$ cat config.mk
export PLATFORM = asap7
export DESIGN_NAME = mips_multicycle_ctrl
export DESIGN_NICKNAME = d
export VERILOG_FILES = /design/src/rtl/mips_ctrl_pkg.sv /design/src/rtl/mips_multicycle_ctrl_timer.sv /design/src/rtl/mips_multicycle_ctrl.sv
export SDC_FILE = /design/constraint.sdc
export NUM_CORES = 1
export LEC_CHECK = 0
export ABC_AREA = 1
export BUFFER_PORTS_ARGS = -buffer_cell BUFx2_ASAP7_75t_R
export CORE_MARGIN = 1
export CORE_UTILIZATION = 46
export CORNER = BC
export CTS_CLUSTER_DIAMETER = 15
export CTS_CLUSTER_SIZE = 25
export DETAILED_ROUTE_END_ITERATION = 7
export HOLD_SLACK_MARGIN = 3.0
export PLACE_DENSITY_LB_ADDON = 0.05
export SLEW_MARGIN = 20
export SYNTH_ARGS = -nofsm -noshare
export SYNTH_HDL_FRONTEND = slang
export SYNTH_SLANG_ARGS = --single-unit
$ cat constraint.sdc
# times in ps, capacitances in fF
create_clock -name clk -period 204 [get_ports clk]
set_clock_uncertainty 20 [all_clocks]
set_input_delay 20.4 -clock clk [delete_from_list [all_inputs] [get_ports clk]]
set_output_delay 20.4 -clock clk [all_outputs]
set_load 0.5 [all_outputs]
$ cat src/rtl/mips_ctrl_pkg.sv
// ============================================================================
// Module      : mips_ctrl_pkg
// Description : Shared encodings for the MIPS-32 multi-cycle control unit:
//               opcodes, FSM states, datapath select codes and trap causes.
// Revision    : 1.0 - initial release
// ============================================================================
`default_nettype none
`timescale 1ns/1ps

package mips_ctrl_pkg;

    // Supported primary opcodes (instruction[31:26])
    localparam logic [5:0] OP_RTYPE = 6'b000000;
    localparam logic [5:0] OP_J     = 6'b000010;
    localparam logic [5:0] OP_JAL   = 6'b000011;
    localparam logic [5:0] OP_BEQ   = 6'b000100;
    localparam logic [5:0] OP_BNE   = 6'b000101;
    localparam logic [5:0] OP_ADDI  = 6'b001000;
    localparam logic [5:0] OP_SLTI  = 6'b001010;
    localparam logic [5:0] OP_ANDI  = 6'b001100;
    localparam logic [5:0] OP_ORI   = 6'b001101;
    localparam logic [5:0] OP_LUI   = 6'b001111;
    localparam logic [5:0] OP_LW    = 6'b100011;
    localparam logic [5:0] OP_SW    = 6'b101011;

    // Control FSM states; encodings are visible on the debug port
    typedef enum logic [3:0] {
        S_FETCH    = 4'd0,
        S_DECODE   = 4'd1,
        S_MEM_ADDR = 4'd2,
        S_MEM_RD   = 4'd3,
        S_MEM_WB   = 4'd4,
        S_MEM_WR   = 4'd5,
        S_R_EXEC   = 4'd6,
        S_R_WB     = 4'd7,
        S_I_EXEC   = 4'd8,
        S_I_WB     = 4'd9,
        S_BRANCH   = 4'd10,
        S_JUMP     = 4'd11,
        S_TRAP     = 4'd12
    } state_t;

    // PC source select
    localparam logic [1:0] PC_SRC_ALU    = 2'd0;
    localparam logic [1:0] PC_SRC_ALUOUT = 2'd1;
    localparam logic [1:0] PC_SRC_JUMP   = 2'd2;

    // ALU operand B select
    localparam logic [1:0] SRC_B_RT      = 2'd0;
    localparam logic [1:0] SRC_B_FOUR    = 2'd1;
    localparam logic [1:0] SRC_B_IMM     = 2'd2;
    localparam logic [1:0] SRC_B_IMM_SH2 = 2'd3;

    // ALU operation class
    localparam logic [1:0] ALU_ADD   = 2'd0;
    localparam logic [1:0] ALU_SUB   = 2'd1;
    localparam logic [1:0] ALU_FUNCT = 2'd2;
    localparam logic [1:0] ALU_ITYPE = 2'd3;

    // Register file destination select
    localparam logic [1:0] REG_DST_RT  = 2'd0;
    localparam logic [1:0] REG_DST_RD  = 2'd1;
    localparam logic [1:0] REG_DST_R31 = 2'd2;

    // Register file write-data select
    localparam logic [1:0] WD_ALUOUT = 2'd0;
    localparam logic [1:0] WD_MDR    = 2'd1;
    localparam logic [1:0] WD_PC     = 2'd2;

    // Reason the FSM entered TRAP
    typedef enum logic {
        CAUSE_ILLEGAL = 1'b0,
        CAUSE_TIMEOUT = 1'b1
    } trap_cause_t;

    // States that hold a memory request open until mem_ready
    function automatic logic is_wait_state(input state_t s);
        return (s == S_FETCH) || (s == S_MEM_RD) || (s == S_MEM_WR);
    endfunction

endpackage

`default_nettype wire

$ cat src/rtl/mips_multicycle_ctrl_timer.sv
// ============================================================================
// Module      : mips_mem_wait_timer
// Description : Memory wait counter shared by every wait state. Cleared while
//               no request is waiting, advances on each unanswered cycle and
//               flags expiry on the last permitted waiting cycle.
// Revision    : 1.0 - initial release
// ============================================================================
`default_nettype none
`timescale 1ns/1ps

module mips_mem_wait_timer #(
    parameter int MEM_TIMEOUT = 15,
    parameter int TO_W        = 4
) (
    input  logic clk,
    input  logic rst_n,
    input  logic clear,
    input  logic count_en,
    output logic expire
);

    localparam logic [TO_W-1:0] LAST_COUNT = TO_W'(MEM_TIMEOUT - 1);

    logic [TO_W-1:0] count;

    // Wait-cycle counter; clear takes priority over counting
    always_ff @(posedge clk or negedge rst_n) begin
        if (!rst_n) begin
            count <= '0;
        end else if (clear) begin
            count <= '0;
        end else if (count_en) begin
            count <= count + 1'b1;
        end
    end

    assign expire = count_en && (count == LAST_COUNT);

endmodule

`default_nettype wire

$ cat src/rtl/mips_multicycle_ctrl.sv
// ============================================================================
// Module      : mips_multicycle_ctrl
// Description : Multi-cycle control FSM for the MIPS-32 core. Sequences
//               fetch/decode/execute/memory/writeback over a shared ALU and a
//               single memory port. Optional macro MIPS_CTRL_PERF_CNT_EN adds
//               cycle and instruction counters.
// Revision    : 1.0 - initial release
// ============================================================================
`default_nettype none
`timescale 1ns/1ps

module mips_multicycle_ctrl
    import mips_ctrl_pkg::*;
#(
    parameter int MEM_TIMEOUT = 15,
    parameter int TO_W        = 4
) (
    input  logic        clk,
    input  logic        rst_n,
    input  logic [5:0]  opcode,
    input  logic [5:0]  funct,
    input  logic        alu_zero,
    input  logic        mem_ready,
    output logic        mem_req,
    output logic        mem_we,
    output logic        iord,
    output logic        ir_write,
    output logic        pc_write,
    output logic [1:0]  pc_src,
    output logic        alu_src_a,
    output logic [1:0]  alu_src_b,
    output logic [1:0]  alu_op,
    output logic        reg_write,
    output logic [1:0]  reg_dst,
    output logic [1:0]  wd_src,
    output logic        illegal_op,
    output logic        mem_timeout,
`ifdef MIPS_CTRL_PERF_CNT_EN
    output logic [31:0] cycle_cnt,
    output logic [31:0] instr_cnt,
`endif
    output logic [3:0]  state_o
);

    state_t      state;
    state_t      state_next;
    trap_cause_t cause;
    logic        in_wait;
    logic        expire;

    // funct is decoded by the ALU control, not by this FSM
    logic unused_funct;
    assign unused_funct = ^funct;

    assign in_wait = is_wait_state(state);
    assign state_o = state;

    mips_mem_wait_timer #(
        .MEM_TIMEOUT (MEM_TIMEOUT),
        .TO_W        (TO_W)
    ) u_wait_timer (
        .clk      (clk),
        .rst_n    (rst_n),
        .clear    (!in_wait || mem_ready),
        .count_en (in_wait && !mem_ready),
        .expire   (expire)
    );

    // Next-state selection; a ready memory beats an expiring timer
    always_comb begin
        state_next = S_FETCH;
        case (state)
            S_FETCH:    state_next = mem_ready ? S_DECODE : (expire ? S_TRAP : S_FETCH);
            S_DECODE: begin
                case (opcode)
                    OP_RTYPE:                                state_next = S_R_EXEC;
                    OP_LW, OP_SW:                            state_next = S_MEM_ADDR;
                    OP_BEQ, OP_BNE:                          state_next = S_BRANCH;
                    OP_J, OP_JAL:                            state_next = S_JUMP;
                    OP_ADDI, OP_SLTI, OP_ANDI, OP_ORI, OP_LUI: state_next = S_I_EXEC;
                    default:                                 state_next = S_TRAP;
                endcase
            end
            S_MEM_ADDR: state_next = (opcode == OP_SW) ? S_MEM_WR : S_MEM_RD;
            S_MEM_RD:   state_next = mem_ready ? S_MEM_WB : (expire ? S_TRAP : S_MEM_RD);
            S_MEM_WR:   state_next = mem_ready ? S_FETCH : (expire ? S_TRAP : S_MEM_WR);
            S_R_EXEC:   state_next = S_R_WB;
            S_I_EXEC:   state_next = S_I_WB;
            default:    state_next = S_FETCH;
        endcase
    end

    // State register and trap cause capture
    always_ff @(posedge clk or negedge rst_n) begin
        if (!rst_n) begin
            state <= S_FETCH;
            cause <= CAUSE_ILLEGAL;
        end else begin
            state <= state_next;
            if (state == S_DECODE && state_next == S_TRAP) begin
                cause <= CAUSE_ILLEGAL;
            end else if (expire) begin
                cause <= CAUSE_TIMEOUT;
            end
        end
    end

    // Datapath controls decoded from state; everything forced low in reset
    always_comb begin
        mem_req     = 1'b0;
        mem_we      = 1'b0;
        iord        = 1'b0;
        ir_write    = 1'b0;
        pc_write    = 1'b0;
        pc_src      = PC_SRC_ALU;
        alu_src_a   = 1'b0;
        alu_src_b   = SRC_B_RT;
        alu_op      = ALU_ADD;
        reg_write   = 1'b0;
        reg_dst     = REG_DST_RT;
        wd_src      = WD_ALUOUT;
        illegal_op  = 1'b0;
        mem_timeout = 1'b0;
        if (rst_n) begin
            case (state)
                S_FETCH: begin
                    mem_req   = 1'b1;
                    alu_src_b = SRC_B_FOUR;
                    ir_write  = mem_ready;
                    pc_write  = mem_ready;
                end
                S_DECODE: begin
                    alu_src_b = SRC_B_IMM_SH2;
                end
                S_MEM_ADDR: begin
                    alu_src_a = 1'b1;
                    alu_src_b = SRC_B_IMM;
                end
                S_MEM_RD: begin
                    mem_req = 1'b1;
                    iord    = 1'b1;
                end
                S_MEM_WB: begin
                    reg_write = 1'b1;
                    reg_dst   = REG_DST_RT;
                    wd_src    = WD_MDR;
                end
                S_MEM_WR: begin
                    mem_req = 1'b1;
                    mem_we  = 1'b1;
                    iord    = 1'b1;
                end
                S_R_EXEC: begin
                    alu_src_a = 1'b1;
                    alu_src_b = SRC_B_RT;
                    alu_op    = ALU_FUNCT;
                end
                S_R_WB: begin
                    reg_write = 1'b1;
                    reg_dst   = REG_DST_RD;
                end
                S_I_EXEC: begin
                    alu_src_a = 1'b1;
                    alu_src_b = SRC_B_IMM;
                    alu_op    = ALU_ITYPE;
                end
                S_I_WB: begin
                    reg_write = 1'b1;
                    reg_dst   = REG_DST_RT;
                end
                S_BRANCH: begin
                    alu_src_a = 1'b1;
                    alu_src_b = SRC_B_RT;
                    alu_op    = ALU_SUB;
                    pc_src    = PC_SRC_ALUOUT;
                    pc_write  = (opcode == OP_BNE) ? !alu_zero : alu_zero;
                end
                S_JUMP: begin
                    pc_write = 1'b1;
                    pc_src   = PC_SRC_JUMP;
                    if (opcode == OP_JAL) begin
                        reg_write = 1'b1;
                        reg_dst   = REG_DST_R31;
                        wd_src    = WD_PC;
                    end
                end
                S_TRAP: begin
                    illegal_op  = (cause == CAUSE_ILLEGAL);
                    mem_timeout = (cause == CAUSE_TIMEOUT);
                end
                default: ;
            endcase
        end
    end

`ifdef MIPS_CTRL_PERF_CNT_EN
    // Free-running cycle count and completed-instruction count
    always_ff @(posedge clk or negedge rst_n) begin
        if (!rst_n) begin
            cycle_cnt <= '0;
            instr_cnt <= '0;
        end else begin
            cycle_cnt <= cycle_cnt + 32'd1;
            if (state_next == S_FETCH && state != S_FETCH && state != S_TRAP) begin
                instr_cnt <= instr_cnt + 32'd1;
            end
        end
    end
`endif

endmodule

`default_nettype wire

==> run_results.csv, run 1 <==
group,metric,value,unit
drt,wl_m3,190,microns
cts,insertion_delay,28,ps
synth,yosysSeqAreaShare,23.5,%
critical_path,r2r-start,"state_o[2]",
run,drv_cap,0,
die,die_area,58.1,sq um
die,core-area,30.0,sq um
critical_path,crit_type,"flop to primary output",
timing,hold_viol,0,
drt,first_iter_violations,20,
cts,numClockSinks,9,
cts,numCtsBuffers,3,
global_routing,grtUsageTotal,7.13,%
timing,relSlewSlack,87.3,%
critical_path,end_kind,"primary output",
drt,top_layer,"M5",
global_routing,grt_overflow_total,0,
layout,final_cell_mix,"BUFx3 (48), INVx1 (22), BUFx2 (22), NOR2x1 (15), NAND2x1 (14)",
drt,wl,342,microns
critical_path,rrSetupSlack,-17,ps
synth,yosysWarnings,1,
synth,synthesis.area,14.5,sq um
critical_path,start_kind,"flop",
timing,rsz0062_at_grt,"true",
placed_design,hpwl,267,microns
die,row_count,20,
timing,worstMarginPinSlew,40.8,ps
drt,avgRoutedWirePerCell,1.33,microns
layout,layout.nets,234,
layout,syn_to_final_growth,63.8,%
drt,vias,1391,
placed_design,dp_cells,228,
power_and_ir_drop,powerDensity,28800,nW/um^2
timing,setup_ws,-27.8,ps
min_path,hold_path.class,"input port to asynchronous set/reset pin",
global_routing,grt_pass1_vias,1337,
power_and_ir_drop,p_leak,16.8,nW
synth,syn_inst,132,
drt,drtPass1Iterations,2,
drt,wl_m2,114,microns
timing,setup_tns,-288,ps
placed_design,port_buffers,32,
drt,ant_nets,0,
timing,holdWs,8.98,ps
layout,seq_area,3.41,sq um
die,io_pins,39,
layout,final_cells,257,
placed_design,gp_congestion,0.504,
critical_path,arrival,191,ps
timing,setup_viol,24,
die,fp.dieH,7.62,microns
timing,fin_crit_sh,114,%
placed_design,place_area,20.0,sq um
synth,synth.distinct_cells,29,
status,outcome,"finished, violations left",
layout,drive_gt1_share,51.2,%
layout,utilization,79.3,%
global_routing,grt_pass1_wl,550,microns
cts,cts_tree,"built",
critical_path,worstPathMaxFanout,4,
cts,clk_path_buf_depth,2,
drt,drt-vias-per-instance,5.41,
die,die_w,7.62,microns
layout,final_area,23.8,sq um
cts,root_buffer,"BUFx2",
layout,nFillCells,149,
critical_path,r2r_end,"state_o[2]",
synth,synth_seq_cells,9,
synth,syn_avg_cell_area,0.110,sq um
cts,clkTransAtPathRegs,13,ps
global_routing,grt_max_degree,14,
timing,slew_violations,0,
timing,fmax,4310,MHz
drt,drc,0,
drt,wl_m4,27,microns
die,start_util,48.4,%
cts,h-tree-depth,1,
timing,min_period,232,ps
power_and_ir_drop,ir_drop,15.1,mV
layout,final_common_cell,"BUFx3",
critical_path,reg2reg_depth,11,
layout,diodes,0,
status,violations,"negative setup slack",
layout,multiInputGateArea,10.1,sq um
critical_path,worstPathRequired,164,ps
==> final cells by class <==
cell class / count / area share, %
Multi-Input combinational cell: 91 / 42.3
Timing Repair Buffer: 76 / 29.3
Sequential cell: 9 / 14.3
Inverter: 28 / 6.37
Tap cell: 40 / 4.90
Tie cell: 9 / 1.65
Clock buffer: 4 / 1.22
==> worst max path at each step <==
| stage | to | slack (ps) | start | depth (start not counted) |
|---|---|---|---|---|
| 6_report | reg_write | -28 | state_o[2] | 7 |
| 5_1_grt | pc_write | -35 | state_o[0] | 7 |
| 4_1_cts | pc_write | -29 | state_o[0] | 7 |
| 3_5_place_dp | state_o[2] | -4 | state_o[0] | 10 |
| 3_3_place_gp | cause | -4 | state_o[2] | 9 |
| 2_1_floorplan | cause | -4 | state_o[3] | 9 |
==> registers in the layout (all words and copies together), names as in the netlist <==
signal,count
u_wait_timer.count,4
cause,1
state_o,4
==> synth_stat cells, drive strengths merged <==
| cell type | count | area share (%) |
|---|---|---|
| OAI21 | 7 | 5.6 |
| AO21 | 4 | 2.4 |
| AND3 | 13 | 7.8 |
| NAND2 | 19 | 13 |
| NOR3 | 3 | 3.3 |
| AND4 | 1 | 0.70 |
| AO221 | 1 | 1.0 |
| XNOR2 | 1 | 1.1 |
| AND2 | 5 | 3.0 |
| NAND3 | 3 | 3.3 |
| INV | 28 | 9.8 |
| XOR2 | 1 | 1.1 |
| DFFASRHQN | 9 | 23 |
| BUF | 3 | 2.0 |
| NOR2 | 21 | 13 |
| OA21 | 2 | 1.4 |
| OR2 | 2 | 1.2 |
| TIEHI | 1 | 0.30 |
| OR4 | 2 | 1.5 |
| AOI21 | 4 | 3.2 |
| AND5 | 2 | 1.6 |
==> where the power goes <==
part | leakage (nW) | switching [mW] | internal [mW]
clock network | 0.174 | 0.0221 | 0.0259
logic | 15.7 | 0.252 | 0.295
registers | 0.940 | 0.0172 | 0.0719
==> cell families after synthesis <==
| logic type | synth area share [%] |
|---|---|
| and+or+nand+nor | 48.5 |
| buffers and inverters | 11.8 |
| AOI/OAI and AO/OA | 13.6 |
| DFF | 23.5 |
| xor gates and xnor gates | 2.21 |
| other | 0.301 |
==> layer usage <==
layer	vias to the layer above	track usage [%]
M1	575	-
M4	22	3.11
M7	-	0
M2	727	13.0
M3	67	16.9
M5	0	1.30
M6	0	0
==> stage by stage <==
stage	worst slack (ps)	power, mW
3_3_place_gp	-4.26	0.481
4_1_cts	-28.8	0.592
3_5_place_dp	-4.41	0.484
5_1_grt	-34.7	0.711
2_1_floorplan	-4.11	0.329
6_report	-27.8	0.685
==> what timing repair did <==
item | 4_1_cts | 5_1_grt
endpoints found under the hold margin | 9 | 0
resized for setup | 21 | 20
hold buffers | 3 | 0
endpoints found under the setup margin | 15 | 24
setup buffers | 6 | 17
pin swaps | 19 | 16
==> critical path, cell delays in order (launching register included) <==
cell	delay, ps
DFFASRHQNx1	50
BUFx6f	19
INVx5	6
NOR2x2	10
AND3x4	22
AND3x4	19
OR4x1	22
BUFx3	13
Power figures use the tool's default switching activity.
==> run 2: changes to the inputs <==
--- a/config.mk
+++ b/config.mk
@@ -8,8 +8,9 @@
 export ABC_AREA = 1
 export BUFFER_PORTS_ARGS = -buffer_cell BUFx2_ASAP7_75t_R
 export CORE_MARGIN = 1
-export CORE_UTILIZATION = 46
+export CORE_UTILIZATION = 48
 export CORNER = BC
+export CTS_BUF_LIST = BUFx8_ASAP7_75t_R
 export CTS_CLUSTER_DIAMETER = 15
 export CTS_CLUSTER_SIZE = 25
 export DETAILED_ROUTE_END_ITERATION = 7
==> run 2 against run 1 <==
Clock-buffer cell count fell by 1. Worst setup slack got worse by 3.5 ps. Final cell count rose by 0.39%. Design area rose by 4.4%. Register-to-register slack got worse by 6 ps. The flow still finishes with violations (negative setup slack). First-iteration DRC count fell by 100%. Clock power rose by 92%. Die area fell by 3.1%. Critical path depth did not move. Global-route usage rose by 0.39 points. Largest cell class unchanged.
==> run_results.csv, run 2 (synthesized netlist as in run 1, its figures left out) <==
group,metric,value,unit
timing,fmax,4250,MHz
layout,utilization,84.4,%
layout,final_cell_mix,"BUFx3 (43), INVx1 (21), BUFx2 (19), BUFx6f (14)",
power_and_ir_drop,p_leak,17.6,nW
critical_path,worstPathRequired,164,ps
layout,drive_gt1_share,53.7,%
layout,diodes,0,
placed_design,hpwl,270,microns
die,die_w,7.50,microns
min_path,hold_start,"mem_ready",
drt,vias,1491,
timing,worstMarginPinSlew,40.0,ps
min_path,min_path_cells,6,
timing,rsz0062_at_grt,"true",
cts,numCtsBuffers,3,
die,start_util,49.4,%
status,outcome,"finished, violations left",
power_and_ir_drop,ir_drop,14.7,mV
critical_path,end_kind,"primary output",
die,io_pins,39,
drt,avgRoutedWirePerCell,1.53,microns
layout,syn_to_final_growth,71.0,%
global_routing,grt_max_degree,14,
timing,setup_viol,22,
die,die_area,56.3,sq um
layout,final_common_cell,"BUFx3",
critical_path,start_kind,"flop",
die,fp.dieH,7.50,microns
critical_path,r2r-start,"state_o[3]",
timing,setup_ws,-31.3,ps
critical_path,crit_chain,"BUFx3 -> INVx3 -> NOR2x2 -> AND3x1 -> AND3x1 -> OR4x1 -> BUFx3",
drt,drc,0,
placed_design,dp_slack,-3.71,ps
die,row_count,20,
die,core-area,29.5,sq um
global_routing,grt_pass1_wl,560,microns
layout,final_area,24.9,sq um
cts,clk_path_buf_depth,2,
min_path,hold_end,"state_o[2]",
placed_design,dp_cells,229,
power_and_ir_drop,p_total,0.774,mW
run,drv_cap,0,
cts,h-tree-depth,1,
critical_path,critPathMaxStageDelay,48,ps
placed_design,gp_congestion,0.492,
critical_path,cp_slowest_cell,"DFFASRHQNx1",
cts,cts_tree,"built",
placed_design,port_buffers,32,
timing,min_period,235,ps
drt,ant_nets,0,
min_path,hold_path.class,"input port to flop",
drt,first_iter_violations,0,
timing,fin_crit_sh,115,%
critical_path,reg2reg_depth,11,
global_routing,grtUsageTotal,7.51,%
drt,wl,396,microns
critical_path,r2r_end,"cause",
critical_path,crit_type,"flop to primary output",
cts,root_buffer,"BUFx8",
cts,numClockSinks,9,
timing,slew_violations,0,
timing,relSlewSlack,87.5,%
drt,drtPass1Iterations,1,
critical_path,rrSetupSlack,-22,ps
critical_path,arrival,195,ps
drt,drt-vias-per-instance,5.78,
power_and_ir_drop,powerDensity,31100,nW/um^2
layout,layout.nets,235,
layout,final_cells,258,
cts,clkTransAtPathRegs,8,ps
status,violations,"negative setup slack",
global_routing,grt_pass1_vias,1371,
timing,hold_viol,0,
critical_path,worstPathMaxFanout,4,
global_routing,grt_overflow_total,0,
placed_design,place_area,20.1,sq um
layout,nFillCells,123,
cts,insertion_delay,32,ps
[run 2: layout make-up]
cell class	instances	area, sq um	area share, %
Inverter	28	1.52	6.10
Multi-Input combinational cell	91	10.4	41.6
Clock buffer	3	0.525	2.11
Clock inverter	1	0.0437	0.176
Tap cell	40	1.17	4.69
Tie cell	9	0.394	1.58
Sequential cell	9	3.41	13.7
Timing Repair Buffer	77	7.45	30.0
[run 2: worst max path at each step]
stage | start | to | slack [ps] | cells after the start
finish | state_o[2] | reg_write | -31 | 7
global route | state_o[2] | reg_write | -37 | 7
CTS | state_o[3] | pc_write | -33 | 7
detailed placement | state_o[3] | cause | -4 | 10
global placement | state_o[3] | cause | -3 | 10
floorplan | state_o[3] | cause | -4 | 9
[run 2: stage by stage]
step	hold slack, ps	TNS (ps)
after global routing	9.81	-469
after global placement	5.54	-2.88
after CTS	6.08	-224
after detailed placement	5.27	-4.94
final	6.98	-370
after floorplan	-16.5	-4.11
[run 2: what timing repair did]
action | in CTS | in global routing
setup buffers | 11 | 16
gates resized for setup | 26 | 24
hold buffers | 3 | 0
endpoints found under the hold margin | 9 | 0
pin swaps | 11 | 16
endpoints found under the setup margin | 15 | 24
[run 2: per-layer routing]
| layer | global-route usage [%] | wire, microns |
|---|---|---|
| M7 | 0 | 0 |
| M6 | 0 | 0 |
| M5 | 1.63 | 13 |
| M4 | 2.97 | 33 |
| M3 | 18.2 | 218 |
| M2 | 13.1 | 130 |
[run 2: critical path: cells and delay by family (launching register included)]
kind | cells | cell delay (ps)
buffers and inverters | 3 | 43
DFF | 1 | 48
and+or+nand+nor | 4 | 70
[run 2: where the power goes]
part	internal, mW	switching (mW)
combinational	0.315	0.277
clock	0.0673	0.0247
sequential	0.0723	0.0185
total	0.454	0.320
==> run 3: changes to the inputs <==
--- a/config.mk
+++ b/config.mk
@@ -8,7 +8,7 @@
 export ABC_AREA = 1
 export BUFFER_PORTS_ARGS = -buffer_cell BUFx2_ASAP7_75t_R
 export CORE_MARGIN = 1
-export CORE_UTILIZATION = 48
+export CORE_UTILIZATION = 51
 export CORNER = BC
 export CTS_BUF_LIST = BUFx8_ASAP7_75t_R
 export CTS_CLUSTER_DIAMETER = 15
@@ -16,6 +16,7 @@
 export DETAILED_ROUTE_END_ITERATION = 7
 export HOLD_SLACK_MARGIN = 3.0
 export PLACE_DENSITY_LB_ADDON = 0.05
+export REMOVE_ABC_BUFFERS = 1
 export SLEW_MARGIN = 20
 export SYNTH_ARGS = -nofsm -noshare
 export SYNTH_HDL_FRONTEND = slang
==> constraint.sdc (replaced) <==
# times in ps, capacitances in fF
create_clock -name clk -period 278 [get_ports clk]
set_clock_uncertainty 20 [all_clocks]
set_input_delay 27.8 -clock clk [delete_from_list [all_inputs] [get_ports clk]]
set_output_delay 27.8 -clock clk [all_outputs]
set_load 0.5 [all_outputs]
==> run 3 against run 2 <==
The flow now finishes without violations. Sequential cell count unchanged. Via count decreased by 22%. Register-to-register slack improved by 67 ps. Die area decreased by 4.3%. Hold slack got worse by 0.34 ps. Critical endpoint is now pc_write.
==> run_results.csv, run 3 (synthesized netlist as in run 1, its figures left out) <==
group,metric,value,unit
power_and_ir_drop,p_leak,10.6,nW
drt,drt-vias-per-instance,5.44,
timing,worstMarginPinSlew,54.2,ps
power_and_ir_drop,powerDensity,18900,nW/um^2
global_routing,grt_overflow_total,0,
min_path,hold_start,"mem_ready",
critical_path,worstPathRequired,230,ps
cts,clkTransAtPathRegs,8,ps
placed_design,port_buffers,32,
layout,diodes,0,
die,core-area,27.1,sq um
drt,avgRoutedWirePerCell,1.28,microns
die,start_util,53.5,%
global_routing,grt_pass1_vias,1158,
global_routing,grt_max_degree,15,
timing,fmax,3760,MHz
power_and_ir_drop,p_total,0.356,mW
cts,post-cts-setup-buffers,0,
timing,slew_violations,0,
layout,final_cell_mix,"BUFx2 (34), INVx1 (24), NOR2x1 (19), NAND2x1 (16), AND3x1 (13)",
drt,wl_m4,27,microns
critical_path,end_kind,"primary output",
timing,setup_tns,0,ps
min_path,min_path_cells,4,
timing,hold_viol,0,
critical_path,worstPathMaxFanout,6,
power_and_ir_drop,power.switching,0.168,mW
critical_path,start_kind,"flop",
cts,cts_tree,"built",
layout,seq_area,3.41,sq um
global_routing,grt_pass1_wl,452,microns
placed_design,gp_congestion,0.478,
cts,numCtsBuffers,3,
timing,fin_crit_sh,95.6,%
timing,min_period,266,ps
layout,drive_gt1_share,34.1,%
drt,vias,1165,
drt,drc,0,
drt,drtPass1Iterations,2,
die,die_w,7.34,microns
layout,nFillCells,170,
cts,numClockSinks,9,
layout,multiInputGateArea,9.36,sq um
layout,final_common_cell,"BUFx2",
power_and_ir_drop,ir_drop,11.4,mV
timing,setup_viol,0,
power_and_ir_drop,pwr-share-comb,59.3,%
cts,root_buffer,"BUFx8",
drt,wl,273,microns
power_and_ir_drop,swShare,47.0,%
timing,relSlewSlack,83.1,%
drt,first_iter_violations,3,
placed_design,dp_slack,46.6,ps
run,drv_cap,0,
layout,layout.nets,193,
power_and_ir_drop,p_clk_share,19.1,%
drt,wl_m3,136,microns
timing,rsz0062_at_grt,"false",
status,outcome,"finished, final reports clean",
drt,ant_nets,0,
timing,setup_ws,12.2,ps
critical_path,r2r-start,"state_o[1]",
min_path,hold_path.class,"input port to flop",
drt,wl_m2,97,microns
critical_path,critPathLaunch,"state_o[0]",
global_routing,grtUsageTotal,6.65,%
critical_path,crit_type,"flop to primary output",
power_and_ir_drop,intPower,0.189,mW
cts,insertion_delay,32,ps
power_and_ir_drop,seq_power_share,21.7,%
cts,h-tree-depth,1,
die,fp.dieH,7.34,microns
cts,post_cts_resized,0,
die,row_count,19,
critical_path,reg2reg_depth,10,
die,die_area,53.8,sq um
critical_path,arrival,218,ps
cts,clk_path_buf_depth,2,
layout,syn_to_final_growth,29.6,%
placed_design,hpwl,238,microns
die,io_pins,39,
-- run 3: cell types whose count changed in the layout (fill, tap and decap cells not counted), moves of 2 or more --
cell,change
BUFx3,-42
BUFx2,+15
BUFx6f,-14
NOR2x1,+7
NOR2x2,-7
INVx1,+3
NAND2x1,+3
NAND2x2,-3
AND5x1,+2
AND5x2,-2
-- run 3: path summary, 6_finish.rpt --
path                                          to  slack, ps
setup reg to reg                           cause         45
min in group asynchronous             state_o[0]         16
hold reg to reg                            cause         22
max in group asynchronous  u_wait_timer.count[3]        209
hold / removal             u_wait_timer.count[0]          7
setup / recovery                        pc_write         12
-- run 3: timing repair --
action / in CTS / in global routing
setup endpoints to repair: 0 / 0
hold buffers: 2 / 0
endpoints found under the hold margin: 9 / 0
-- run 3: metal layers --
| layer | part of all wire, % | vias to the layer above | GRT usage (%) |
|---|---|---|---|
| M5 | 4.4 | 0 | 1.98 |
| M2 | 36 | 605 | 12.8 |
| M1 | - | 493 | - |
| M3 | 50 | 48 | 14.1 |
| M7 | 0 | - | 0 |
| M6 | 0 | 0 | 0 |
| M4 | 9.9 | 19 | 3.54 |
-- run 3: worst max-delay path, stage by stage, from the launching register on --
cell and delay, ps:
DFFASRHQNx1 61, NAND2x1 23, NOR2x1 22, NAND2x1 20, NOR2x1 11, OR2x2 18
AO21x1 15, BUFx2 13
-- run 3: per-stage QoR --
step                      hold slack, ps  utilization [%]  area [sq um]  cells
after global routing                7.85             69.4          18.8    214
after detailed placement            15.8             66.8          18.1    208
final                               6.64             69.4          18.8    214
after floorplan                    -9.10                -          14.6    137
after global placement              15.3             66.8          18.1    208
after CTS                           6.05             69.4          18.8    214
-- run 3: power by group through the flow --
| stage | clock network (mW) | logic, mW | registers (mW) |
|---|---|---|---|
| 2_1_floorplan | 0 | 0.161 | 0.0775 |
| 5_1_grt | 0.0701 | 0.222 | 0.0779 |
| 3_3_place_gp | 0 | 0.209 | 0.0774 |
| 4_1_cts | 0.0688 | 0.213 | 0.0771 |
| 3_5_place_dp | 0 | 0.211 | 0.0776 |
| 6_report | 0.0679 | 0.211 | 0.0772 |
-- run 3: area by class of cell --
class / count / share of cell area [%]
repair buffers: 35 / 13.6
clock buffers: 3 / 2.79
well taps: 38 / 5.88
multi-input cells: 91 / 49.7
clock inverters: 1 / 0.232
inverters: 28 / 7.59
tie cells: 9 / 2.09
flip-flops and latches: 9 / 18.1
